Note: the PDK is modified. The flow below ran on ASAP7 with modified .lib files, in which the cells' delays, pin capacitances and power were randomly rescaled. The results are therefore not those of the original ASAP7. The other PDK files (.lef, .gds, wire RC) are unchanged.

===== src/rtl/fx_addsub_pipe.sv =====
`default_nettype none
// ============================================================================
//  Module   : fx_addsub_pipe
//  Purpose  : Fixed-point adder/subtractor for mixed Q-formats. Per-sample
//             add/subtract select, binary-point alignment, round-half-up or
//             floor quantisation, saturate or wrap on overflow, and a
//             valid-tagged pipeline of LATENCY stages.
//  Ports    : i_clk, i_rst (async, active high)
//             i_valid, i_sub, i_data_1 (Q(W1-F1).F1), i_data_2 (Q(W2-F2).F2)
//             i_clr_sticky  - clears o_ovf_sticky (a simultaneous set wins)
//             o_valid, o_data (Q(WO-FO).FO), o_ovf, o_ovf_sticky
//  Revision : 1.0 - initial release
// ============================================================================
module fx_addsub_pipe #(
    parameter int W1      = 12,
    parameter int F1      = 8,
    parameter int W2      = 12,
    parameter int F2      = 10,
    parameter int WO      = 12,
    parameter int FO      = 8,
    parameter int LATENCY = 3,
    parameter int SAT     = 1,
    parameter int RND     = 1
) (
    input  logic          i_clk,
    input  logic          i_rst,
    input  logic          i_valid,
    input  logic          i_sub,
    input  logic [W1-1:0] i_data_1,
    input  logic [W2-1:0] i_data_2,
    input  logic          i_clr_sticky,
    output logic          o_valid,
    output logic [WO-1:0] o_data,
    output logic          o_ovf,
    output logic          o_ovf_sticky
);

    // Common internal format: FI fraction bits, II integer bits, plus two
    // guard bits so that the sum and the negation of the most negative
    // operand are always exact.
    localparam int c_fi = (F1 > F2) ? F1 : F2;
    localparam int c_i1 = W1 - F1;
    localparam int c_i2 = W2 - F2;
    localparam int c_ii = (c_i1 > c_i2) ? c_i1 : c_i2;
    localparam int c_ws = c_ii + c_fi + 2;

    // Quantised width: left shift grows the word, right shift keeps one
    // extra bit for the rounding carry before D bits are dropped.
    localparam int c_d  = (c_fi > FO) ? (c_fi - FO) : 0;
    localparam int c_wq = (FO >= c_fi) ? (c_ws + FO - c_fi) : (c_ws + 1 - c_d);
    // Comparison width: wide enough to hold both the quantised value and
    // the output bounds without losing sign.
    localparam int c_wc = ((c_wq > WO) ? c_wq : WO) + 1;

    localparam logic signed [c_wc-1:0] c_max = (c_wc'(1) <<< (WO - 1)) - c_wc'(1);
    localparam logic signed [c_wc-1:0] c_min = -(c_wc'(1) <<< (WO - 1));

    if (LATENCY < 2) begin : g_latency_check
        $error("fx_addsub_pipe: LATENCY must be at least 2");
    end

    // ------------------------------------------------------------------
    // Stage 1: align and add/subtract
    // ------------------------------------------------------------------
    logic signed [c_ws-1:0] w_a1;
    logic signed [c_ws-1:0] w_a2;
    logic signed [c_ws-1:0] w_op2;
    logic signed [c_ws-1:0] r_sum;
    logic                   r_v1;

    assign w_a1  = c_ws'($signed(i_data_1)) <<< (c_fi - F1);
    assign w_a2  = c_ws'($signed(i_data_2)) <<< (c_fi - F2);
    assign w_op2 = i_sub ? -w_a2 : w_a2;

    always_ff @(posedge i_clk or posedge i_rst) begin
        if (i_rst) begin
            r_v1  <= 1'b0;
            r_sum <= '0;
        end else begin
            r_v1 <= i_valid;
            if (i_valid) begin
                r_sum <= w_a1 + w_op2;
            end
        end
    end

    // ------------------------------------------------------------------
    // Quantise to FO fraction bits
    // ------------------------------------------------------------------
    logic signed [c_wq-1:0] w_q;

    if (FO >= c_fi) begin : g_quant_up
        assign w_q = c_wq'(r_sum) <<< (FO - c_fi);
    end else begin : g_quant_down
        localparam logic signed [c_ws:0] c_half =
            (RND != 0) ? ((c_ws + 1)'(1) <<< (c_d - 1)) : '0;
        logic signed [c_ws:0] w_ext;
        logic signed [c_ws:0] w_rnd;
        assign w_ext = (c_ws + 1)'(r_sum);
        assign w_rnd = w_ext + c_half;
        // Arithmetic shift floors; with the half-LSB added first this
        // becomes round-half-up.
        assign w_q   = c_wq'(w_rnd >>> c_d);
    end

    // ------------------------------------------------------------------
    // Range check and saturate / wrap
    // ------------------------------------------------------------------
    logic signed [c_wc-1:0] w_qc;
    logic                   w_ovf;
    logic [WO-1:0]          w_res;

    assign w_qc  = c_wc'(w_q);
    assign w_ovf = (w_qc > c_max) || (w_qc < c_min);

    always_comb begin
        w_res = w_qc[WO-1:0];
        if (w_ovf && (SAT != 0)) begin
            w_res = w_qc[c_wc-1] ? c_min[WO-1:0] : c_max[WO-1:0];
        end
    end

    // ------------------------------------------------------------------
    // Stage 2 result register followed by pure delay stages 3..LATENCY.
    // Data/ovf only load behind a valid so bubbles hold the last result.
    // ------------------------------------------------------------------
    logic          r_v [2:LATENCY];
    logic [WO-1:0] r_d [2:LATENCY];
    logic          r_o [2:LATENCY];

    always_ff @(posedge i_clk or posedge i_rst) begin
        if (i_rst) begin
            for (int k = 2; k <= LATENCY; k++) begin
                r_v[k] <= 1'b0;
                r_d[k] <= '0;
                r_o[k] <= 1'b0;
            end
        end else begin
            r_v[2] <= r_v1;
            if (r_v1) begin
                r_d[2] <= w_res;
                r_o[2] <= w_ovf;
            end
            for (int k = 3; k <= LATENCY; k++) begin
                r_v[k] <= r_v[k-1];
                if (r_v[k-1]) begin
                    r_d[k] <= r_d[k-1];
                    r_o[k] <= r_o[k-1];
                end
            end
        end
    end

    assign o_valid = r_v[LATENCY];
    assign o_data  = r_d[LATENCY];
    assign o_ovf   = r_o[LATENCY];

    // Sticky overflow: a set on the same edge as a clear takes priority.
    logic r_sticky;

    always_ff @(posedge i_clk or posedge i_rst) begin
        if (i_rst) begin
            r_sticky <= 1'b0;
        end else if (o_valid && o_ovf) begin
            r_sticky <= 1'b1;
        end else if (i_clr_sticky) begin
            r_sticky <= 1'b0;
        end
    end

    assign o_ovf_sticky = r_sticky;

endmodule
`default_nettype wire


===== config.mk =====
export PLATFORM = asap7
export DESIGN_NAME = fx_addsub_pipe
export DESIGN_NICKNAME = d
export VERILOG_FILES = /design/src/rtl/fx_addsub_pipe.sv
export SDC_FILE = /design/constraint.sdc
export NUM_CORES = 1
export LEC_CHECK = 0
export ABC_CLOCK_PERIOD_IN_PS = 340
export BC_NLDM_LIB_FILES = /design/modified/asap7sc7p5t_AO_RVT_FF_nldm_211120.lib /design/modified/asap7sc7p5t_INVBUF_RVT_FF_nldm_220122.lib /design/modified/asap7sc7p5t_OA_RVT_FF_nldm_211120.lib /design/modified/asap7sc7p5t_SIMPLE_RVT_FF_nldm_211120.lib /design/modified/asap7sc7p5t_SEQ_RVT_FF_nldm_220123.lib
export BUFFER_PORTS_ARGS = -buffer_cell BUFx4_ASAP7_75t_R
export CAP_MARGIN = 20
export CORE_MARGIN = 1
export CORE_UTILIZATION = 40
export CORNER = BC
export CTS_BUF_LIST = BUFx4_ASAP7_75t_R
export DETAILED_ROUTE_END_ITERATION = 7
export PLACE_DENSITY = 0.6
export SYNTH_ARGS = -nofsm -noshare
export SYNTH_HDL_FRONTEND = slang
export SYNTH_SLANG_ARGS = --single-unit

===== constraint.sdc =====
# times in ps, capacitances in fF
create_clock -name i_clk -period 340 [get_ports i_clk]
set_clock_uncertainty 5 [all_clocks]
set_input_delay 0 -clock i_clk [delete_from_list [all_inputs] [get_ports i_clk]]
set_output_delay 0 -clock i_clk [all_outputs]
set_load 0.5 [all_outputs]

===== asap7_excerpts/config.mk =====
# Excerpt of asap7/config.mk
# The design's config.mk overrides what is set with ?=.
export DONT_USE_CELLS          = *x1p*_ASAP7* *xp*_ASAP7*
export DONT_USE_CELLS          += SDF* ICG*
export MIN_ROUTING_LAYER       ?= M2
export MIN_CLK_ROUTING_LAYER   ?= M4
export MAX_ROUTING_LAYER       ?= M7

===== asap7_excerpts/tech.lef =====
# Excerpt of asap7/lef/asap7_tech_1x_201209.lef
LAYER M1
  TYPE ROUTING ;
  DIRECTION VERTICAL ;
  PITCH 0.036 ;
  WIDTH 0.018 ;
END M1
LAYER M2
  TYPE ROUTING ;
  DIRECTION HORIZONTAL ;
  WIDTH 0.018 ;
  PITCH 0.045 0.036 ;
END M2
LAYER M3
  TYPE ROUTING ;
  DIRECTION VERTICAL ;
  PITCH 0.036 ;
  WIDTH 0.018 ;
END M3
LAYER M4
  TYPE ROUTING ;
  DIRECTION HORIZONTAL ;
  PITCH 0.048 ;
  WIDTH 0.024 ;
END M4
LAYER M5
  TYPE ROUTING ;
  DIRECTION VERTICAL ;
  PITCH 0.048 ;
  WIDTH 0.024 ;
END M5
LAYER M6
  TYPE ROUTING ;
  DIRECTION HORIZONTAL ;
  PITCH 0.064 ;
  WIDTH 0.032 ;
END M6
LAYER M7
  TYPE ROUTING ;
  DIRECTION VERTICAL ;
  PITCH 0.064 ;
  WIDTH 0.032 ;
  TYPE ROUTING ;
  DIRECTION VERTICAL ;
END M7
# Excerpt of asap7/lef/asap7sc7p5t_28_R_1x_220121a.lef
SITE asap7sc7p5t
  CLASS CORE ;
  SIZE 0.054 BY 0.270 ;
END asap7sc7p5t

===== asap7_excerpts/setRC.tcl =====
# Excerpt of asap7/setRC.tcl
# Resistance in kohm and capacitance in fF, per um of wire. Final timing uses extracted values instead.
set_layer_rc -layer M2 -resistance 4.62311E-02 -capacitance 1.84542E-01
set_layer_rc -layer M3 -resistance 3.63251E-02 -capacitance 1.53955E-01
set_layer_rc -layer M4 -resistance 2.03083E-02 -capacitance 1.89434E-01
set_layer_rc -layer M5 -resistance 1.93005E-02 -capacitance 1.71593E-01
set_layer_rc -layer M6 -resistance 1.18619E-02 -capacitance 1.76146E-01
set_layer_rc -layer M7 -resistance 1.25311E-02 -capacitance 1.47030E-01
set_wire_rc -signal -resistance 3.23151E-02 -capacitance 1.73323E-01
set_wire_rc -clock -resistance 5.13971E-02 -capacitance 1.44549E-01

===== asap7_excerpts/modified/cells.lib =====
/* modified .lib: these are not the original PDK's values */
/* An excerpt, not the whole library; the values are the modified ones that the flow read. Cells:
   for some kinds of gate, the type with the most total area after synthesis (run 1). It also covers
   part of the worst setup path after synthesis (run 1). Some of that path's arcs have their delay
   table, with only the index points near the path's slews and loads. Where several tables fit an
   arc's edges, the slowest sets its delay; tables that set no delay on this path are left out. The
   other tables are samples, cut to their first index points. Units and nominal conditions, the same
   in each file, are given once. Other cells, attributes and tables are omitted. */
/* /design/modified/asap7sc7p5t_AO_RVT_FF_nldm_211120.lib (modified) */
library (asap7sc7p5t_AO_RVT_FF_nldm_211120) {
  delay_model : table_lookup;
  capacitive_load_unit (1,ff);
  leakage_power_unit : "1pW";
  time_unit : "1ps";
  voltage_unit : "1V";
  input_threshold_pct_fall : 50;
  input_threshold_pct_rise : 50;
  nom_voltage : 0.77;
  output_threshold_pct_fall : 50;
  output_threshold_pct_rise : 50;
  slew_lower_threshold_pct_fall : 10;
  slew_lower_threshold_pct_rise : 10;
  slew_upper_threshold_pct_fall : 90;
  slew_upper_threshold_pct_rise : 90;
  lu_table_template (delay_template_7x7_x1) {
    variable_1 : input_net_transition;
    variable_2 : total_output_net_capacitance;
  }
  cell (AO21x1_ASAP7_75t_R) {
    area : 0.08748;
    leakage_power () {
      value : 45.9285;
    }
    pin (Y) {
      direction : output;
      function : "(A1 * A2) + (B)";
    }
    pin (A1) {
      direction : input;
      capacitance : 0.638608;
    }
    pin (A2) {
      direction : input;
      capacitance : 0.653198;
    }
    pin (B) {
      direction : input;
      capacitance : 0.653497;
    }
  }
  cell (AO31x2_ASAP7_75t_R) {
    area : 0.23328;
    pin (Y) {
      direction : output;
      function : "(A1 * A2 * A3) + (B)";
      timing () {
        related_pin : "A3";
        timing_sense : positive_unate;
        timing_type : combinational;
        cell_fall (delay_template_7x7_x1) {
          index_1 ("5, 10, 20");
          index_2 ("1.44, 2.88, 5.76");
          values ( \
            "18.3915, 21.1458, 25.8375", \
            "19.8928, 22.6367, 27.3371", \
            "22.6035, 25.36, 30.0622" \
          );
        }
      }
    }
    pin (A1) {
      direction : input;
      capacitance : 1.27371;
    }
    pin (A2) {
      direction : input;
      capacitance : 1.1924;
    }
    pin (A3) {
      direction : input;
      capacitance : 1.18203;
    }
    pin (B) {
      direction : input;
      capacitance : 1.02585;
    }
  }
}
/* /design/modified/asap7sc7p5t_INVBUF_RVT_FF_nldm_220122.lib (modified) */
library (asap7sc7p5t_INVBUF_RVT_FF_nldm_211120) {
  lu_table_template (delay_template_7x7_x1) {
    variable_1 : input_net_transition;
    variable_2 : total_output_net_capacitance;
  }
  cell (BUFx2_ASAP7_75t_R) {
    area : 0.0729;
    leakage_power () {
      value : 86.1088;
    }
    pin (Y) {
      direction : output;
      function : "A";
      timing () {
        related_pin : "A";
        timing_sense : positive_unate;
        timing_type : combinational;
        cell_fall (delay_template_7x7_x1) {
          index_1 ("5, 10, 20");
          index_2 ("1.44, 2.88, 5.76, 11.52");
          values ( \
            "17.5476, 20.4432, 25.4415, 34.5355", \
            "19.6932, 22.5911, 27.551, 36.6423", \
            "23.7878, 26.697, 31.6605, 40.6965" \
          );
        }
      }
    }
    pin (A) {
      direction : input;
      capacitance : 0.421241;
    }
  }
  cell (INVx1_ASAP7_75t_R) {
    area : 0.04374;
    leakage_power () {
      value : 19.2436;
    }
    pin (Y) {
      direction : output;
      function : "!A";
      timing () {
        related_pin : "A";
        timing_sense : negative_unate;
        timing_type : combinational;
        cell_rise (delay_template_7x7_x1) {
          index_1 ("20, 40, 80");
          index_2 ("0.72, 1.44, 2.88, 5.76");
          values ( \
            "6.94907, 9.24368, 12.8594, 18.9423", \
            "9.26608, 12.309, 17.1526, 24.4869", \
            "12.4543, 16.6322, 23.0888, 32.9626" \
          );
        }
      }
    }
    pin (A) {
      direction : input;
      capacitance : 0.499113;
    }
  }
}
/* /design/modified/asap7sc7p5t_OA_RVT_FF_nldm_211120.lib (modified) */
library (asap7sc7p5t_OA_RVT_FF_nldm_211120) {
  lu_table_template (delay_template_7x7_x1) {
    variable_1 : input_net_transition;
    variable_2 : total_output_net_capacitance;
  }
  power_lut_template (power_template_7x7_x1) {
    variable_1 : input_transition_time;
    variable_2 : total_output_net_capacitance;
  }
  cell (OA21x2_ASAP7_75t_R) {
    area : 0.10206;
    leakage_power () {
      value : 78.1394;
    }
    pin (Y) {
      direction : output;
      function : "(A1 * B) + (A2 * B)";
      timing () {
        related_pin : "B";
        timing_sense : positive_unate;
        timing_type : combinational;
        when : "(A1 * !A2)";
        cell_rise (delay_template_7x7_x1) {
          index_1 ("5, 10");
          index_2 ("1.44, 2.88");
          values ( \
            "16.0584, 18.5838", \
            "16.9673, 19.4911" \
          );
        }
      }
      internal_power () {
        related_pin : "B";
        when : "(!A1 * A2)";
        rise_power (power_template_7x7_x1) {
          index_1 ("5, 10, 20");
          index_2 ("1.44, 2.88, 5.76");
          values ( \
            "0.143715, 0.150366, 0.157777", \
            "0.13981, 0.146019, 0.153824", \
            "0.136662, 0.141105, 0.143842" \
          );
        }
      }
    }
    pin (A1) {
      direction : input;
      capacitance : 0.531787;
    }
    pin (A2) {
      direction : input;
      capacitance : 0.557701;
    }
    pin (B) {
      direction : input;
      capacitance : 0.547236;
    }
  }
}
/* /design/modified/asap7sc7p5t_SIMPLE_RVT_FF_nldm_211120.lib (modified) */
library (asap7sc7p5t_SIMPLE_RVT_FF_nldm_250407) {
  lu_table_template (delay_template_7x7) {
    variable_1 : input_net_transition;
    variable_2 : total_output_net_capacitance;
  }
  power_lut_template (power_template_7x7) {
    variable_1 : input_transition_time;
    variable_2 : total_output_net_capacitance;
  }
  cell (AND2x2_ASAP7_75t_R) {
    area : 0.08748;
    cell_leakage_power : 54.8337;
    leakage_power () {
      value : 54.8337;
    }
    pin (Y) {
      direction : output;
      function : "(A * B)";
      timing () {
        related_pin : "A";
        timing_sense : positive_unate;
        timing_type : combinational;
        cell_rise (delay_template_7x7) {
          index_1 ("5, 10");
          index_2 ("1.44, 2.88, 5.76");
          values ( \
            "11.7278, 13.736, 17.2001", \
            "12.5106, 14.5169, 17.9764" \
          );
        }
      }
    }
    pin (A) {
      direction : input;
      capacitance : 0.520285;
    }
    pin (B) {
      direction : input;
      capacitance : 0.53085;
    }
  }
  cell (MAJx2_ASAP7_75t_R) {
    area : 0.13122;
    cell_leakage_power : 104.583;
    leakage_power () {
      value : 104.583;
    }
    pin (Y) {
      direction : output;
      function : "(A * B) + (A * C) + (B * C)";
      timing () {
        related_pin : "C";
        timing_sense : positive_unate;
        timing_type : combinational;
        when : "(A * !B)";
        cell_rise (delay_template_7x7) {
          index_1 ("5, 10");
          index_2 ("1.44, 2.88");
          values ( \
            "14.2376, 16.3858", \
            "15.1463, 17.2932" \
          );
        }
      }
    }
    pin (A) {
      direction : input;
      capacitance : 0.574277;
    }
    pin (B) {
      direction : input;
      capacitance : 1.08811;
    }
    pin (C) {
      direction : input;
      capacitance : 0.937042;
    }
  }
  cell (NAND2x1_ASAP7_75t_R) {
    area : 0.08748;
    cell_leakage_power : 56.2276;
    leakage_power () {
      value : 56.2276;
    }
    pin (Y) {
      direction : output;
      function : "(!A) + (!B)";
      timing () {
        related_pin : "B";
        timing_sense : negative_unate;
        timing_type : combinational;
        cell_fall (delay_template_7x7) {
          index_1 ("5, 10, 20");
          index_2 ("0.72, 1.44, 2.88");
          values ( \
            "3.55573, 4.62675, 6.69675", \
            "4.35022, 5.63279, 7.74648", \
            "5.26853, 6.97107, 9.67666" \
          );
        }
      }
      internal_power () {
        related_pin : "B";
        rise_power (power_template_7x7) {
          index_1 ("5, 10, 20");
          index_2 ("0.72, 1.44");
          values ( \
            "0.183884, 0.201045", \
            "0.167713, 0.182602", \
            "0.161996, 0.170903" \
          );
        }
      }
    }
    pin (A) {
      direction : input;
      capacitance : 0.906343;
    }
    pin (B) {
      direction : input;
      capacitance : 0.907662;
    }
  }
  cell (NOR2x1_ASAP7_75t_R) {
    area : 0.08748;
    cell_leakage_power : 50.0015;
    leakage_power () {
      value : 50.0015;
    }
    pin (Y) {
      direction : output;
      function : "(!A * !B)";
      timing () {
        related_pin : "A";
        timing_sense : negative_unate;
        timing_type : combinational;
        cell_rise (delay_template_7x7) {
          index_1 ("5, 10, 20");
          index_2 ("0.72, 1.44");
          values ( \
            "4.8051, 6.14292", \
            "5.6682, 7.04872", \
            "6.78015, 8.42611" \
          );
        }
      }
    }
    pin (A) {
      direction : input;
      capacitance : 0.871552;
    }
    pin (B) {
      direction : input;
      capacitance : 0.883352;
    }
  }
  cell (OR3x1_ASAP7_75t_R) {
    area : 0.08748;
    cell_leakage_power : 53.877;
    leakage_power () {
      value : 53.877;
    }
    pin (Y) {
      direction : output;
      function : "(A) + (B) + (C)";
    }
    pin (A) {
      direction : input;
      capacitance : 0.542567;
    }
    pin (B) {
      direction : input;
      capacitance : 0.508945;
    }
    pin (C) {
      direction : input;
      capacitance : 0.536402;
    }
  }
  cell (OR4x1_ASAP7_75t_R) {
    area : 0.10206;
    pin (Y) {
      direction : output;
      function : "(A) + (B) + (C) + (D)";
      timing () {
        related_pin : "C";
        timing_sense : positive_unate;
        timing_type : combinational;
        cell_fall (delay_template_7x7) {
          index_1 ("10, 20, 40, 80");
          index_2 ("2.88, 5.76");
          values ( \
            "44.1978, 54.6551", \
            "46.5259, 56.9869", \
            "50.674, 61.2463", \
            "57.1119, 67.9021" \
          );
        }
      }
    }
    pin (A) {
      direction : input;
      capacitance : 0.545252;
    }
    pin (B) {
      direction : input;
      capacitance : 0.509325;
    }
    pin (C) {
      direction : input;
      capacitance : 0.508237;
    }
    pin (D) {
      direction : input;
      capacitance : 0.523268;
    }
  }
  cell (TIEHIx1_ASAP7_75t_R) {
    area : 0.04374;
    cell_leakage_power : 0.501611;
    leakage_power () {
      value : 0.501611;
    }
    pin (H) {
      direction : output;
      function : "1";
    }
  }
  cell (XOR2x2_ASAP7_75t_R) {
    area : 0.16038;
    cell_leakage_power : 167.183;
    leakage_power () {
      value : 167.183;
    }
    pin (Y) {
      direction : output;
      function : "(A * !B) + (!A * B)";
      timing () {
        related_pin : "A";
        timing_sense : non_unate;
        timing_type : combinational;
        cell_rise (delay_template_7x7) {
          index_1 ("5, 10");
          index_2 ("1.44, 2.88");
          values ( \
            "28.1651, 31.3172", \
            "29.9542, 33.1114" \
          );
        }
      }
    }
    pin (A) {
      direction : input;
      capacitance : 0.85641;
    }
    pin (B) {
      direction : input;
      capacitance : 0.930296;
    }
  }
}
/* /design/modified/asap7sc7p5t_SEQ_RVT_FF_nldm_220123.lib (modified) */
library (asap7sc7p5t_SEQ_RVT_FF_nldm_220123) {
  lu_table_template (delay_template_7x7) {
    variable_1 : input_net_transition;
    variable_2 : total_output_net_capacitance;
  }
  power_lut_template (passive_power_template_7x1) {
    variable_1 : input_transition_time;
  }
  cell (DFFASRHQNx1_ASAP7_75t_R) {
    area : 0.37908;
    leakage_power () {
      value : 143.003;
    }
    pin (QN) {
      direction : output;
      function : "IQN";
      timing () {
        related_pin : "CLK";
        timing_sense : non_unate;
        timing_type : rising_edge;
        cell_rise (delay_template_7x7) {
          index_1 ("5, 10");
          index_2 ("0.72, 1.44");
          values ( \
            "30.294, 33.1902", \
            "31.5364, 34.4408" \
          );
        }
      }
    }
    pin (CLK) {
      direction : input;
      capacitance : 0.39749;
      internal_power () {
        when : "(!D * !RESETN * !SETN * !QN)";
        rise_power (passive_power_template_7x1) {
          index_1 ("5, 10");
          values ( \
            "0.204045, 0.201093" \
          );
        }
      }
    }
    pin (D) {
      direction : input;
      capacitance : 0.492509;
    }
    pin (RESETN) {
      direction : input;
      capacitance : 0.634298;
    }
    pin (SETN) {
      direction : input;
      capacitance : 0.919923;
    }
    ff (IQN,IQNN) {
      clear : "!SETN";
      clocked_on : "CLK";
      next_state : "!D";
      preset : "!RESETN";
    }
  }
}

# results with the modified .lib
# Word level (Yosys, flattened, before mapping)
# Cells that the tools add are included.
# Widths: inputs -> output; s select.
[op_classes] n_reduce_logical=3 n_addsub=3 n_mux=5 magnitude_cmp=2
[ops] op="$mux 12" count=2
[ops] op="$add 16x3->17 const B" count=1
[ops] op="$add 14x16->16" count=1
[ops] op="$mux 16" count=1
[ops] op="$neg 12->16" count=1
[ops] op="$gt 15x12->1 const B" count=1
[ops] op="$lt 15x12->1 const B" count=1
[ops] op="$mux 1" count=2
[ops] op="$reduce_bool 2->1" count=1
[ops] op="$logic_and 1x1->1" count=1
[ops] op="$logic_or 1x1->1" count=1
[totals] output_inout_bits=15 register_bits=46

# Depth between registers and ports, before layout
# Gate-level depths: netlist (run 1).
[logic_depth] depth_word=4 ltp_mapped=18

# Least setup slack after synthesis (run 1)
# No wires, ideal clock.
[synth_timing] path_type="input-to-reg" from="input port i_data_2[1]" to="register r_sum[13]" cell_stages=16 path_slack_ps=4.4 arrival_time_ps=318.6 required_ps=323.0 path_buffers=1 cell_sequence="BUFx2 OR4x1 AOI21x1 OR2x2 FAx1 INVx1 NAND2x1 AO31x2 AO221x1 AO221x1 NAND3x1 MAJx2 MAJx2 FAx1 NAND2x1 OA21x2"
[synth_via] elab_chain_cells=3
[synth_lines] item="from (decl)" line="30" source="input logic [W2-1:0] i_data_2,"
[synth_lines] item="$neg 12->16" line="73" source="assign w_op2 = i_sub ? -w_a2 : w_a2;"
[synth_lines] item="$mux 16 (*)" line="73"
[synth_lines] item="$add 14x16->16 (*)" line="82" source="r_sum <= w_a1 + w_op2;"
[synth_lines] item="to (signal assigned)" line="82"
[synth_lines] item="to (decl)" line="68" source="logic signed [c_ws-1:0] r_sum;"
# Every way passes the cells marked *; elsewhere a longest branch is shown, timed or not.
# A chain may end at the register's enable or synchronous reset.

# Worst setup path in the final report (run 1)
[layout_timing] from="register r_sum[4]" to="register r_d[15] (netlist bit)"
[layout_via] elab_chain_cells=4
[layout_lines] item="$add 16x3->17 (*)" line="100" source="assign w_rnd = w_ext + c_half;"
[layout_lines] item="$gt 15x12->1 / $lt 15x12->1 (equally long branches)" line="114" source="assign w_ovf = (w_qc > c_max) || (w_qc < c_min);"
[layout_lines] item="$logic_or 1x1->1" line="114"
[layout_lines] item="$mux 12 (*)" line="118" source="if (w_ovf && (SAT != 0)) begin"
[layout_lines] item="to (signal, indexed assignment)" line="147" source="r_d[k] <= r_d[k-1];"
[layout_lines] item="to (decl)" line="128" source="logic [WO-1:0] r_d [2:LATENCY];"
# Marks and branches as above.

# Use of the excerpt's cells after synthesis (run 1)
[synth_cell_usage] cell_type="DFFASRHQNx1" count=44 area_um2=16.680
[synth_cell_usage] cell_type="OA21x2" count=34 area_um2=3.470
[synth_cell_usage] cell_type="NAND2x1" count=39 area_um2=3.412
[synth_cell_usage] cell_type="XOR2x2" count=15 area_um2=2.406
[synth_cell_usage] cell_type="BUFx2" count=27 area_um2=1.968
[synth_cell_usage] cell_type="AO21x1" count=20 area_um2=1.750
[synth_cell_usage] cell_type="INVx1" count=38 area_um2=1.662
[synth_cell_usage] cell_type="MAJx2" count=8 area_um2=1.050
[synth_cell_usage] cell_type="AND2x2" count=10 area_um2=0.875
[synth_cell_usage] cell_type="NOR2x1" count=10 area_um2=0.875
[synth_cell_usage] cell_type="OR3x1" count=7 area_um2=0.612
[synth_cell_usage] cell_type="OR4x1" count=5 area_um2=0.510
[synth_cell_usage] cell_type="AO31x2" count=2 area_um2=0.467
[synth_cell_usage] cell_type="TIEHIx1" count=1 area_um2=0.044
[synth_cell_usage] cell_type="types not in the excerpt (24)" count=80 area_um2=11.285
[synth_cell_usage] cell_type="total" count=340 area_um2=47.064

# Worst setup path after synthesis (run 1), arc by arc
# No wires, ideal clock.
[synth_path_start] path_type="input-to-reg" input_arrival_ps=0.0
[synth_path_arcs] cell_type="BUFx2" pins="A->Y" edges="fall->fall" input_transition_ps=0.0 fanout=8 output_load_fF=5.70 arc_delay_ps=23.2 t_out_ps=23.2
[synth_path_arcs] cell_type="OR4x1" pins="C->Y" edges="fall->fall" input_transition_ps=22.4 fanout=6 output_load_fF=4.43 arc_delay_ps=52.7 t_out_ps=75.9
[synth_path_arcs] cell_type="AOI21x1" pins="A2->Y" edges="fall->rise" input_transition_ps=37.0 fanout=2 output_load_fF=1.29 arc_delay_ps=18.2 t_out_ps=94.1
[synth_path_arcs] cell_type="OR2x2" pins="A->Y" edges="rise->rise" input_transition_ps=21.8 fanout=1 output_load_fF=1.95 arc_delay_ps=26.4 t_out_ps=120.5
[synth_path_arcs] cell_type="FAx1" pins="B->CON" edges="rise->fall" input_transition_ps=12.7 fanout=2 output_load_fF=1.42 arc_delay_ps=14.4 t_out_ps=134.9
[synth_path_arcs] cell_type="INVx1" pins="A->Y" edges="fall->rise" input_transition_ps=24.2 fanout=2 output_load_fF=1.79 arc_delay_ps=10.8 t_out_ps=145.8
[synth_path_arcs] cell_type="NAND2x1" pins="B->Y" edges="rise->fall" input_transition_ps=13.4 fanout=1 output_load_fF=1.18 arc_delay_ps=5.6 t_out_ps=151.3
[synth_path_arcs] cell_type="AO31x2" pins="A3->Y" edges="fall->fall" input_transition_ps=7.0 fanout=2 output_load_fF=1.16 arc_delay_ps=18.5 t_out_ps=169.8
[synth_path_arcs] cell_type="AO221x1" pins="A2->Y" edges="fall->fall" input_transition_ps=7.6 fanout=3 output_load_fF=1.66 arc_delay_ps=30.6 t_out_ps=200.4
[synth_path_arcs] cell_type="AO221x1" pins="A2->Y" edges="fall->fall" input_transition_ps=16.5 fanout=1 output_load_fF=1.12 arc_delay_ps=30.4 t_out_ps=230.8
[synth_path_arcs] cell_type="NAND3x1" pins="B->Y" edges="fall->rise" input_transition_ps=13.3 fanout=2 output_load_fF=1.87 arc_delay_ps=10.6 t_out_ps=241.5
[synth_path_arcs] cell_type="MAJx2" pins="B->Y" edges="rise->rise" input_transition_ps=14.8 fanout=1 output_load_fF=0.93 arc_delay_ps=16.8 t_out_ps=258.2
[synth_path_arcs] cell_type="MAJx2" pins="C->Y" edges="rise->rise" input_transition_ps=6.4 fanout=1 output_load_fF=1.43 arc_delay_ps=14.5 t_out_ps=272.7
[synth_path_arcs] cell_type="FAx1" pins="CI->SN" edges="rise->fall" input_transition_ps=7.7 fanout=1 output_load_fF=0.91 arc_delay_ps=24.4 t_out_ps=297.1
[synth_path_arcs] cell_type="NAND2x1" pins="B->Y" edges="fall->rise" input_transition_ps=18.2 fanout=1 output_load_fF=0.55 arc_delay_ps=6.3 t_out_ps=303.4
[synth_path_arcs] cell_type="OA21x2" pins="B->Y" edges="rise->rise" input_transition_ps=9.3 fanout=1 output_load_fF=0.49 arc_delay_ps=15.2 t_out_ps=318.6
[synth_capture] arrival_time_ps=318.6 required_ps=323.0 path_slack_ps=4.4

# results with the modified .lib
==> summary.txt, run 1 <==
Setup path
  • CP Capture Type: flop
  • Startpoint types: flop
  • Classification of the worst setup path: flop to flop
  • Arr. time, crit path: between 300 and 400 ps
  • Worst EP required: 378 ps
  • CP max FO: 8

Synth
  • Ys flop type: DFFASRHQNx1
  • Synth Warn #: 1
  • Fraction of registers with async set/reset: 100%
  • Post-Syn Area: 47.1 sq um
  • Sequential share of the synthesized area: 35.4%
  • Syn Area/Cell: 0.138 sq um
  • Netlist cell types: 38
  • Synth Instances: 340
  • Seq cells post-synth: between 40 and 50

Cells and area
  • Most frequent cells in the layout: 49 x BUFx4, 44 x DFFASRHQNx1, 44 x TIEHIx1
  • Area of the multi-input gates: 26.3 sq um
  • Nets@finish: 469
  • Storage cell area: between 15 and 20 sq um
  • Fill cell count: 646
  • Layout area overhead: 20.8%
  • Ant. Diodes: 0
  • Largest register FFs: 14
  • Top reg by flops: r_sum
  • Final instance area: roughly 57 sq um
  • Finished Layout Cells: 516
  • Commonest non-fill, non-tap cell in the layout: BUFx4
  • Share of cells above drive strength 1: 41.8%

Floorplanning
  • Starting density of the core: 41.4%
  • Chip Height: approximately 13 um
  • I/O pins: 44
  • Num rows: 39
  • Core Region: 114 sq um
  • Die area: 165 sq um
  • Chip width: 12.8 um

Timing
  • Setup tns final: 0 ps
  • Fin crit share: 91.9%
  • RSZ-0062 raised after global routing: false
  • Fin crit period: approximately 310 ps
  • Final WS setup: 27.5 ps
  • Slew HR: a little under 70%
  • Final setup vio count: 0
  • Slew Limit Fails: 0
  • Worst slew pin tran: just under 100 ps
  • Max Freq: 3200 MHz
  • Final count of hold timing violations: 0

Clock network
  • Clock transition at the registers of the reported paths: 21 ps
  • H-tree levels: 2
  • CTS tree: built
  • TritonCTS Sinks: 44
  • Root Driver: BUFx4
  • CTS Buf Count: 5
  • Worst skew pair latency: about 54 ps
  • Clk buf depth: 2

Global routing
  • Vias in the first global route: between 2000 and 3000
  • Tot GR Track Use: 5.89%
  • First-pass GRT wire length: 1300 um
  • Pin count of the biggest net entering global routing: 45
  • Total grt overflow: 0

Placed design
  • Placed insts: 484
  • Number of port buffers: 43
  • Dpl ws: around 6.5 ps
  • Placer congestion estimate: 0.510
  • Post-DP HPWL: 597 um
  • Cell Area, Placed: 54.1 sq um

Routing
  • Vias: 3025
  • Routed len/inst: 1.42 um
  • First-pass DRT Iterations: 2
  • # DRC: 0
  • DR iter-0 viols: 56
  • Vias per cell: 5.86
  • Detailed Route WL: 735 um
  • Final ANT Viol Nets: 0

Worst hold path
  • Hold Crit Class: input port to flop

Power and ir drop
  • Leakage: 24.9 nW
  • Power Dens Cells: 8700 nW/um^2
  • VDD IR max: roughly 0.0035 V

Run
  • Max Cap Violations: 0

Status
  • Status: finished clean
==> where the power goes <==
| group | internal (W) | switching (W) |
|---|---|---|
| Clock | 0.0000281 | 0.0000519 |
| Combinational | 0.000130 | 0.000107 |
| Sequential | 0.000145 | 0.0000328 |
==> critical path, cell delays in order (launching register included) <==
cell,delay (ps)
DFFASRHQNx1,36
OR5x1,54
OR3x1,34
OR3x2,40
OR4x2,54
NAND2x2,12
OR2x2,30
AO21x1,19
OA21x2,15
==> worst paths after layout <==
path,from,end,slack [ps],cells past startpoint
max,r_sum[4],r_d[15],27,8
min,i_data_1[3],r_sum[6],1,5
max reg2reg,r_sum[4],r_d[15],27,8
min reg2reg,r_d[22],r_d[22],27,1
max in group asynchronous,i_rst,r_sum[13],261,6
min in group asynchronous,i_rst,o_data[0],12,5
==> cell usage after synthesis, types with 7 or more instances <==
master       instances  area share, %
XNOR2x2             12            4.1
OAI21x1              7            1.7
OA21x2              34            7.4
INVx1               38            3.5
AO21x1              20            3.7
NAND2x1             39            7.2
OR3x1                7            1.3
NOR2x1              10            1.9
XOR2x2              15            5.1
AND3x1               7            1.3
DFFASRHQNx1         44             35
MAJx2                8            2.2
BUFx2               27            4.2
AOI21x1              8            2.0
AND2x2              10            1.9
==> repair_timing <==
| item | 4_1_cts | 5_1_grt |
|---|---|---|
| hold buffers | 21 | 2 |
| resized for setup | 0 | 0 |
| endpoints found under the hold margin | 15 | 12 |
| setup buffers | 0 | 0 |
==> cell families after synthesis <==
| family | share of synthesized area (%) |
|---|---|
| adder cells (fa/ha/maj) | 3.53 |
| AND/OR/NAND/NOR | 19.5 |
| XOR/XNOR | 9.20 |
| AO/OA/AOI/OAI | 23.7 |
| flip-flops | 35.4 |
| other | 0.0929 |
| buffers and inverters | 8.55 |
==> metal layers <==
layer / track usage, % / part of all wire (%) / routed length (um) / vias up
M1: - / - / - / 1270
M5: 1.85 / 2.2 / 16 / 0
M3: 12.7 / 53 / 391 / 87
M4: 1.98 / 6.7 / 49 / 15
M7: 0 / 0 / 0 / -
M2: 12.1 / 38 / 278 / 1653
M6: 0 / 0 / 0 / 0
==> cell type report <==
| type | instances | area share (%) |
|---|---|---|
| Clock buffer | 6 | 1.08 |
| Clock inverter | 2 | 0.231 |
| Inverter | 38 | 2.92 |
| Multi-Input combinational cell | 227 | 46.3 |
| Sequential cell | 44 | 29.3 |
| Tap cell | 78 | 4.00 |
| Tie cell | 44 | 3.38 |
| Timing Repair Buffer | 77 | 12.8 |
==> metrics by stage <==
stage,hold WS (ps),power [W],util (%)
final,1.27,0.000495,50.0
after global routing,0.665,0.000523,50.0
after CTS,0.485,0.000499,49.6
after detailed placement,13.4,0.000413,47.6
after global placement,13.3,0.000411,47.6
after floorplan,-13.2,0.000375,-
(Power assumes the default switching activity.)
==> run 2, diff against run 1 <==
--- a/config.mk
+++ b/config.mk
@@ -9,12 +9,14 @@
 export BC_NLDM_LIB_FILES = /design/modified/asap7sc7p5t_AO_RVT_FF_nldm_211120.lib /design/modified/asap7sc7p5t_INVBUF_RVT_FF_nldm_220122.lib /design/modified/asap7sc7p5t_OA_RVT_FF_nldm_211120.lib /design/modified/asap7sc7p5t_SIMPLE_RVT_FF_nldm_211120.lib /design/modified/asap7sc7p5t_SEQ_RVT_FF_nldm_220123.lib
 export BUFFER_PORTS_ARGS = -buffer_cell BUFx4_ASAP7_75t_R
 export CAP_MARGIN = 20
+export CELL_PAD_IN_SITES_DETAIL_PLACEMENT = 1
+export CELL_PAD_IN_SITES_GLOBAL_PLACEMENT = 2
 export CORE_MARGIN = 1
-export CORE_UTILIZATION = 40
+export CORE_UTILIZATION = 36
 export CORNER = BC
 export CTS_BUF_LIST = BUFx4_ASAP7_75t_R
 export DETAILED_ROUTE_END_ITERATION = 7
-export PLACE_DENSITY = 0.6
+export PLACE_DENSITY = 0.77
 export SYNTH_ARGS = -nofsm -noshare
 export SYNTH_HDL_FRONTEND = slang
 export SYNTH_SLANG_ARGS = --single-unit
# results with the modified .lib
==> run 2 against run 1 <==
  * Routed wire length increased by 7.3%
  * Die area increased by 9.3%
  * Register-to-register slack got worse by 3 ps
  * Final area increased by 0.21%
  * Worst setup slack got worse by 2.6 ps
  * Combinational power about the same
  * Sequential share of layout area decreased by 0.060 points
  * Flip-flop and latch count unchanged
  * Sequential power about the same
  * Via count increased by 0.43%
  * Cell count increased by 1.2%
  * Critical path type unchanged
==> summary.txt, run 2 (synthesized netlist as in run 1, its figures left out) <==
Setup path
  • CP Capture Type: flop (unchanged)
  • CP peak stage delay: 53 ps (was 54 ps)
  • Worst Path Buf+Inv: 0 (unchanged)
  • Worst EP required: 378 ps (about the same)
  • Largest delay contributor family on the critical path: simple AND/OR/NAND/NOR gates (unchanged)
  • Slowest CP cell: OR4x2 (was OR5x1)
  • Arr. time, crit path: 353 ps (was 350 ps)
  • Cell Chain, Critical Path: OR5x1 > OR3x1 > OR3x2 > OR4x2 > NAND2x2 > OR2x2 > AO21x1 > OA21x2 (unchanged)
  • Startpoint types: flop (unchanged)
  • CP max FO: 8 (unchanged)
  • Classification of the worst setup path: flop to flop (unchanged)

Routing
  • First-pass DRT Iterations: 3 (was 2)
  • Routed length on M3: 431 um (was 391 um)
  • Routed length on M4: 43 um (was 49 um)
  • # DRC: 0 (unchanged)
  • Detailed Route WL: 789 um (was 735 um)
  • Vias per cell: 5.82 (was 5.86)
  • DR iter-0 viols: 52 (was 56)
  • Vias: 3038 (was 3025)
  • Routed len/inst: 1.51 um (was 1.42 um)
  • Final ANT Viol Nets: 0 (unchanged)
  • M2 WL: 297 um (was 278 um)

Cells and area
  • Largest register FFs: 14 (unchanged)
  • Final instance area: 57.0 sq um (was 56.9 sq um)
  • Most frequent cells in the layout: 48 x BUFx4, 44 x DFFASRHQNx1, 44 x TIEHIx1 (was 49 x BUFx4, 44 x DFFASRHQNx1, 44 x TIEHIx1)
  • Share of cells above drive strength 1: 41.8% (unchanged)
  • Top reg by flops: r_sum (unchanged)
  • Ant. Diodes: 0 (unchanged)
  • Layout area overhead: 21.1% (was 20.8%)
  • Nets@finish: 469 (unchanged)
  • Commonest non-fill, non-tap cell in the layout: BUFx4 (unchanged)

Timing
  • Final setup vio count: 0 (unchanged)
  • Slew Limit Fails: 0 (unchanged)
  • Fin crit period: 315 ps (was 313 ps)
  • Final count of hold timing violations: 0 (unchanged)
  • Max Freq: 3170 MHz (was 3200 MHz)
  • Setup tns final: 0 ps (unchanged)
  • Hold Slack: 0.353 ps (was 1.27 ps)
  • Worst slew pin tran: 94.6 ps (was 99.4 ps)
  • RSZ-0062 raised after global routing: false (unchanged)
  • Fin crit share: 92.7% (was 91.9%)
  • Slew HR: 70.4% (was 68.9%)

Placed design
  • Placer congestion estimate: 0.512 (was 0.510)
  • Post-DP HPWL: 641 um (was 597 um)
  • Number of port buffers: 43 (unchanged)
  • Cell Area, Placed: 54.3 sq um (was 54.1 sq um)

Worst hold path
  • Hold Crit Class: input port to asynchronous set/reset pin (was input port to flop)

Clock network
  • Worst skew pair latency: 54 ps (about the same)
  • Number of setup buffers added after CTS: 0 (unchanged)
  • TritonCTS Sinks: 44 (unchanged)
  • Clock transition at the registers of the reported paths: 21 ps (about the same)
  • # resized after CTS: 0 (unchanged)
  • CTS Buf Count: 5 (unchanged)
  • Hold buffers post-CTS: 21 (unchanged)
  • Clk buf depth: 2 (unchanged)
  • H-tree levels: 2 (unchanged)
  • Root Driver: BUFx4 (unchanged)
  • CTS tree: built (unchanged)

Floorplanning
  • Chip Height: 13.4 um (was 12.8 um)
  • Num rows: 42 (was 39)
  • Starting density of the core: 36.4% (was 41.4%)
  • I/O pins: 44 (unchanged)
  • Die area: 180 sq um (was 165 sq um)
  • Chip width: 13.4 um (was 12.8 um)
  • Core Region: 129 sq um (was 114 sq um)

Global routing
  • Tot GR Track Use: 5.73% (was 5.89%)
  • Total grt overflow: 0 (unchanged)
  • Vias in the first global route: 3046 (was 2920)
  • First-pass GRT wire length: 1380 um (was 1300 um)
  • Pin count of the biggest net entering global routing: 45 (unchanged)

Status
  • Status: finished clean (unchanged)

Power and ir drop
  • VDD IR max: 0.00224 V (was 0.00347 V)
  • Leakage: 24.9 nW (about the same)
  • Power Dens Cells: 8620 nW/um^2 (was 8700 nW/um^2)

Run
  • Max Cap Violations: 0 (unchanged)
## run 2: cell types whose count changed in the layout (fill, tap and decap cells not counted)
cell,previous run,this run
INVx2,1,3
INVx3,1,0
BUFx4,49,48
## run 2: area by class of cell
type | instances | area (sq um)
Inverter | 38 | 1.66
Tap cell | 84 | 2.45
Tie cell | 44 | 1.92
Sequential cell | 44 | 16.7
Fill cell | 837 | 72.2
Multi-Input combinational cell | 227 | 26.3
Timing Repair Buffer | 77 | 7.26
Clock inverter | 3 | 0.175
Clock buffer | 5 | 0.510
## run 2: final timing paths
check / end / depth (start not counted) / slack (ps) / startpoint
max: r_d[15] / 8 / 25 / r_sum[5]
min: o_data[6] / 4 / 0.4 / i_rst
max reg2reg: r_d[15] / 8 / 25 / r_sum[5]
min reg2reg: r_d[22] / 1 / 28 / r_d[22]
max in group asynchronous: r_d[13] / 5 / 271 / i_rst
min in group i_clk: r_v1 / 3 / 0.9 / i_valid
## run 2: report_power, final
part	switching (W)	leakage [nW]	total, W	internal (W)
combinational	0.000108	20.5	0.000238	0.000130
clock	0.0000515	0.434	0.0000755	0.0000240
sequential	0.0000329	4.00	0.000178	0.000145
total	0.000193	24.9	0.000491	0.000298
## run 2: layer usage
metal	vias to the layer above	track usage (%)	share of wire [%]
M1	1270	-	-
M2	1681	11.4	38
M3	74	12.9	55
M4	13	1.84	5.4
M5	0	1.51	2.0
M6	0	0	0
M7	-	0	0
## run 2: tightest hold or removal path: cells and delay by family
kind	cells	cell delay (ps)
buf+inv	4	81
## run 2: through the flow
step                worst slack [ps]  total power, W  std cells  util, %
floorplan                       4.39        0.000375        383        -
global placement                8.59        0.000412        490     42.0
detailed placement              4.44        0.000416        490     42.0
CTS                             24.2        0.000497        519     43.7
global route                    14.6        0.000520        522     44.1
finish                          24.9        0.000491        522     44.1
==> run 3, diff against run 2 <==
--- a/config.mk
+++ b/config.mk
@@ -7,7 +7,7 @@
 export LEC_CHECK = 0
 export ABC_CLOCK_PERIOD_IN_PS = 340
 export BC_NLDM_LIB_FILES = /design/modified/asap7sc7p5t_AO_RVT_FF_nldm_211120.lib /design/modified/asap7sc7p5t_INVBUF_RVT_FF_nldm_220122.lib /design/modified/asap7sc7p5t_OA_RVT_FF_nldm_211120.lib /design/modified/asap7sc7p5t_SIMPLE_RVT_FF_nldm_211120.lib /design/modified/asap7sc7p5t_SEQ_RVT_FF_nldm_220123.lib
-export BUFFER_PORTS_ARGS = -buffer_cell BUFx4_ASAP7_75t_R
+export BUFFER_PORTS_ARGS = -buffer_cell BUFx2_ASAP7_75t_R
 export CAP_MARGIN = 20
 export CELL_PAD_IN_SITES_DETAIL_PLACEMENT = 1
 export CELL_PAD_IN_SITES_GLOBAL_PLACEMENT = 2
# results with the modified .lib
==> run 3 against run 2 <==
  * Sequential share of layout area about the same
  * Global-route usage increased by 0.061 points
  * Hold slack improved by 4.8 ps
  * Critical endpoint is now r_sum[13]
==> summary.txt, run 3 (synthesized netlist as in run 1, its figures left out) <==
Run
  • Max Cap Violations: 0 (unchanged)

Routing
  • DR iter-0 viols: 52 (unchanged)
  • # DRC: 0 (unchanged)
  • Routed len/inst: 1.50 um (was 1.51 um)
  • First-pass DRT Iterations: 2 (was 3)
  • Vias: 3139 (was 3038)
  • Detailed Route WL: 805 um (was 789 um)
  • Vias per cell: 5.85 (was 5.82)
  • Final ANT Viol Nets: 0 (unchanged)

Floorplanning
  • Chip width: 13.4 um (unchanged)
  • Die area: 180 sq um (unchanged)
  • Chip Height: 13.4 um (unchanged)
  • I/O pins: 44 (unchanged)
  • Starting density of the core: 36.4% (unchanged)
  • Core Region: 129 sq um (unchanged)
  • Num rows: 42 (unchanged)

Setup path
  • Length in cells of the worst reg-to-reg path: 8 (unchanged)
  • Worst Path Buf+Inv: 5 (was 0)
  • CP max FO: 3 (was 8)
  • RR Endpoint: r_d[20] (was r_d[15])
  • Slowest CP cell: OR4x1 (was OR4x2)
  • Worst EP required: 377 ps (was 378 ps)
  • CP Capture Type: flop (unchanged)
  • Cell repeated most along the worst path: BUFx2
  • Classification of the worst setup path: input port to flop (was flop to flop)
  • Largest delay contributor family on the critical path: simple AND/OR/NAND/NOR gates (unchanged)
  • Worst reg2reg startpoint: r_sum[4] (was r_sum[5])
  • Setup slack, reg-to-reg: 29 ps (was 25 ps)
  • CP peak stage delay: 43 ps (was 53 ps)
  • Arr. time, crit path: 356 ps (was 353 ps)
  • Startpoint types: input port (was flop)
  • Cell Chain, Critical Path: BUFx2 > BUFx2 > OR4x1 > AND3x1 > OR2x2 > FAx1 > INVx1 > NOR2x1 > AO31x2 > AO221x1 > AO221x1 > NAND3x1 > MAJx2 > MAJx2 > BUFx2 > FAx1 > BUFx2 > NAND2x1 > OA21x2 (was OR5x1 > OR3x1 > OR3x2 > OR4x2 > NAND2x2 > OR2x2 > AO21x1 > OA21x2)

Power and ir drop
  • Seq pwr share: 36.4% (was 36.2%)
  • Power Dens Cells: 8580 nW/um^2 (was 8620 nW/um^2)
  • Switching Fraction: 39.3% (was 39.2%)
  • VDD IR max: 0.00211 V (was 0.00224 V)
  • Leakage: 24.2 nW (was 24.9 nW)
  • Clock group share of total power: 15.6% (was 15.4%)
  • Combinational share of power: 48.0% (was 48.5%)
  • P_sw: 0.000192 W (was 0.000193 W)
  • P_int: 0.000296 W (was 0.000298 W)
  • Power Total: 0.000488 W (was 0.000491 W)

Placed design
  • Number of port buffers: 43 (unchanged)
  • Cell Area, Placed: 53.1 sq um (was 54.3 sq um)
  • Placer congestion estimate: 0.515 (was 0.512)
  • Post-DP HPWL: 644 um (was 641 um)
  • Placed insts: 491 (was 490)

Status
  • Status: finished clean (unchanged)

Clock network
  • Clk buf depth: 2 (unchanged)
  • Number of setup buffers added after CTS: 0 (unchanged)
  • TritonCTS Sinks: 44 (unchanged)
  • CTS tree: built (unchanged)
  • Hold buffers post-CTS: 36 (was 21)
  • Root Driver: BUFx4 (unchanged)
  • H-tree levels: 2 (unchanged)
  • Worst skew pair latency: 54 ps (about the same)
  • CTS Buf Count: 5 (unchanged)
  • Clock transition at the registers of the reported paths: 19 ps (was 21 ps)
  • # resized after CTS: 0 (unchanged)

Cells and area
  • Share of cells above drive strength 1: 43.7% (was 41.8%)
  • Storage cell area: 16.7 sq um (unchanged)
  • Final instance area: 56.9 sq um (was 57.0 sq um)
  • Commonest non-fill, non-tap cell in the layout: BUFx2 (was BUFx4)
  • Ant. Diodes: 0 (unchanged)
  • Finished Layout Cells: 537 (was 522)
  • Layout area overhead: 20.9% (was 21.1%)
  • Nets@finish: 485 (was 469)
  • Top reg by flops: r_sum (unchanged)
  • Area of the multi-input gates: 26.3 sq um (unchanged)
  • Most frequent cells in the layout: 81 x BUFx2, 44 x DFFASRHQNx1, 44 x TIEHIx1 (was 48 x BUFx4, 44 x DFFASRHQNx1, 44 x TIEHIx1)
  • Fill cell count: 838 (was 837)
  • Largest register FFs: 14 (unchanged)

Timing
  • Max Freq: 3140 MHz (was 3170 MHz)
  • Setup tns final: 0 ps (unchanged)
  • Fin crit share: 93.7% (was 92.7%)
  • Final count of hold timing violations: 0 (unchanged)
  • Slew Limit Fails: 0 (unchanged)
  • Slew HR: 70.4% (about the same)
  • Fin crit period: 319 ps (was 315 ps)
  • RSZ-0062 raised after global routing: false (unchanged)
  • Worst slew pin tran: 94.8 ps (was 94.6 ps)
  • Final setup vio count: 0 (unchanged)

Global routing
  • Tot GR Track Use: 5.80% (was 5.73%)
  • Vias in the first global route: 3222 (was 3046)
  • Pin count of the biggest net entering global routing: 45 (unchanged)
  • First-pass GRT wire length: 1390 um (was 1380 um)
  • Total grt overflow: 0 (unchanged)

Worst hold path
  • Hold Path Origin: i_data_1[3]
  • WHS Endpoint: r_sum[6]
  • Hold Crit Class: input port to flop (was input port to asynchronous set/reset pin)
  • Hold path cells: 5
==> run 3: cell count changes in the layout (fill, tap and decap cells not counted), sizes merged <==
cell and delta:
BUF +17, INV -2
==> run 3: per-layer routing <==
metal	routed length, um	vias up	track usage, %	part of all wire, %
M6	0	0	0	0
M2	304	1742	11.5	38
M4	45	15	1.73	5.6
M5	15	0	1.42	1.9
M7	0	-	0	0
M1	-	1301	-	-
M3	439	81	13.2	55
==> run 3: final cells by class <==
type                       count  share of cell area [%]
timing repair buffer          93                    12.6
tie                           44                    3.38
tap                           84                    4.31
clock buffer                   6                    1.08
clock inverter                 1                   0.103
sequential                    44                    29.3
inverter                      38                    2.92
multi-input combinational    227                    46.3
==> run 3: metrics by stage <==
stage                     hold WS, ps  worst slack [ps]  util, %
final                            5.15              21.5     44.0
after global routing             4.27              8.49     44.0
after CTS                        4.55              20.7     43.7
after detailed placement         7.64              7.66     41.1
after global placement           7.62              13.2     41.1
after floorplan                 -13.2              4.39        -
==> run 3: how the worst max path moves through the flow <==
stage | start | endpoint | slack (ps) | cells past startpoint
after floorplan | i_data_2[1] | r_sum[13] | 4 | 16
after global routing | i_data_2[1] | r_sum[13] | 8 | 19
after detailed placement | i_data_2[2] | r_sum[13] | 8 | 16
after CTS | i_data_2[1] | r_sum[13] | 21 | 19
final | i_data_2[1] | r_sum[13] | 21 | 19
after global placement | i_data_2[2] | r_sum[13] | 13 | 16
==> run 3: worst register-to-register path, stage by stage (launching register included) <==
cell and delay, ps:
DFFASRHQNx1 36, OR5x1 54, OR3x1 33, OR3x2 40, OR4x2 54, NAND2x2 13, OR2x2 31, AO21x1 19
OA21x2 15
==> run 3: power by group through the flow <==
stage          clock network, W  registers [W]  logic, W
6_report              0.0000761       0.000177  0.000234
3_5_place_dp                  0       0.000182  0.000225
3_3_place_gp                  0       0.000181  0.000222
5_1_grt               0.0000849       0.000181  0.000251
2_1_floorplan                 0       0.000175  0.000200
4_1_cts               0.0000793       0.000178  0.000236
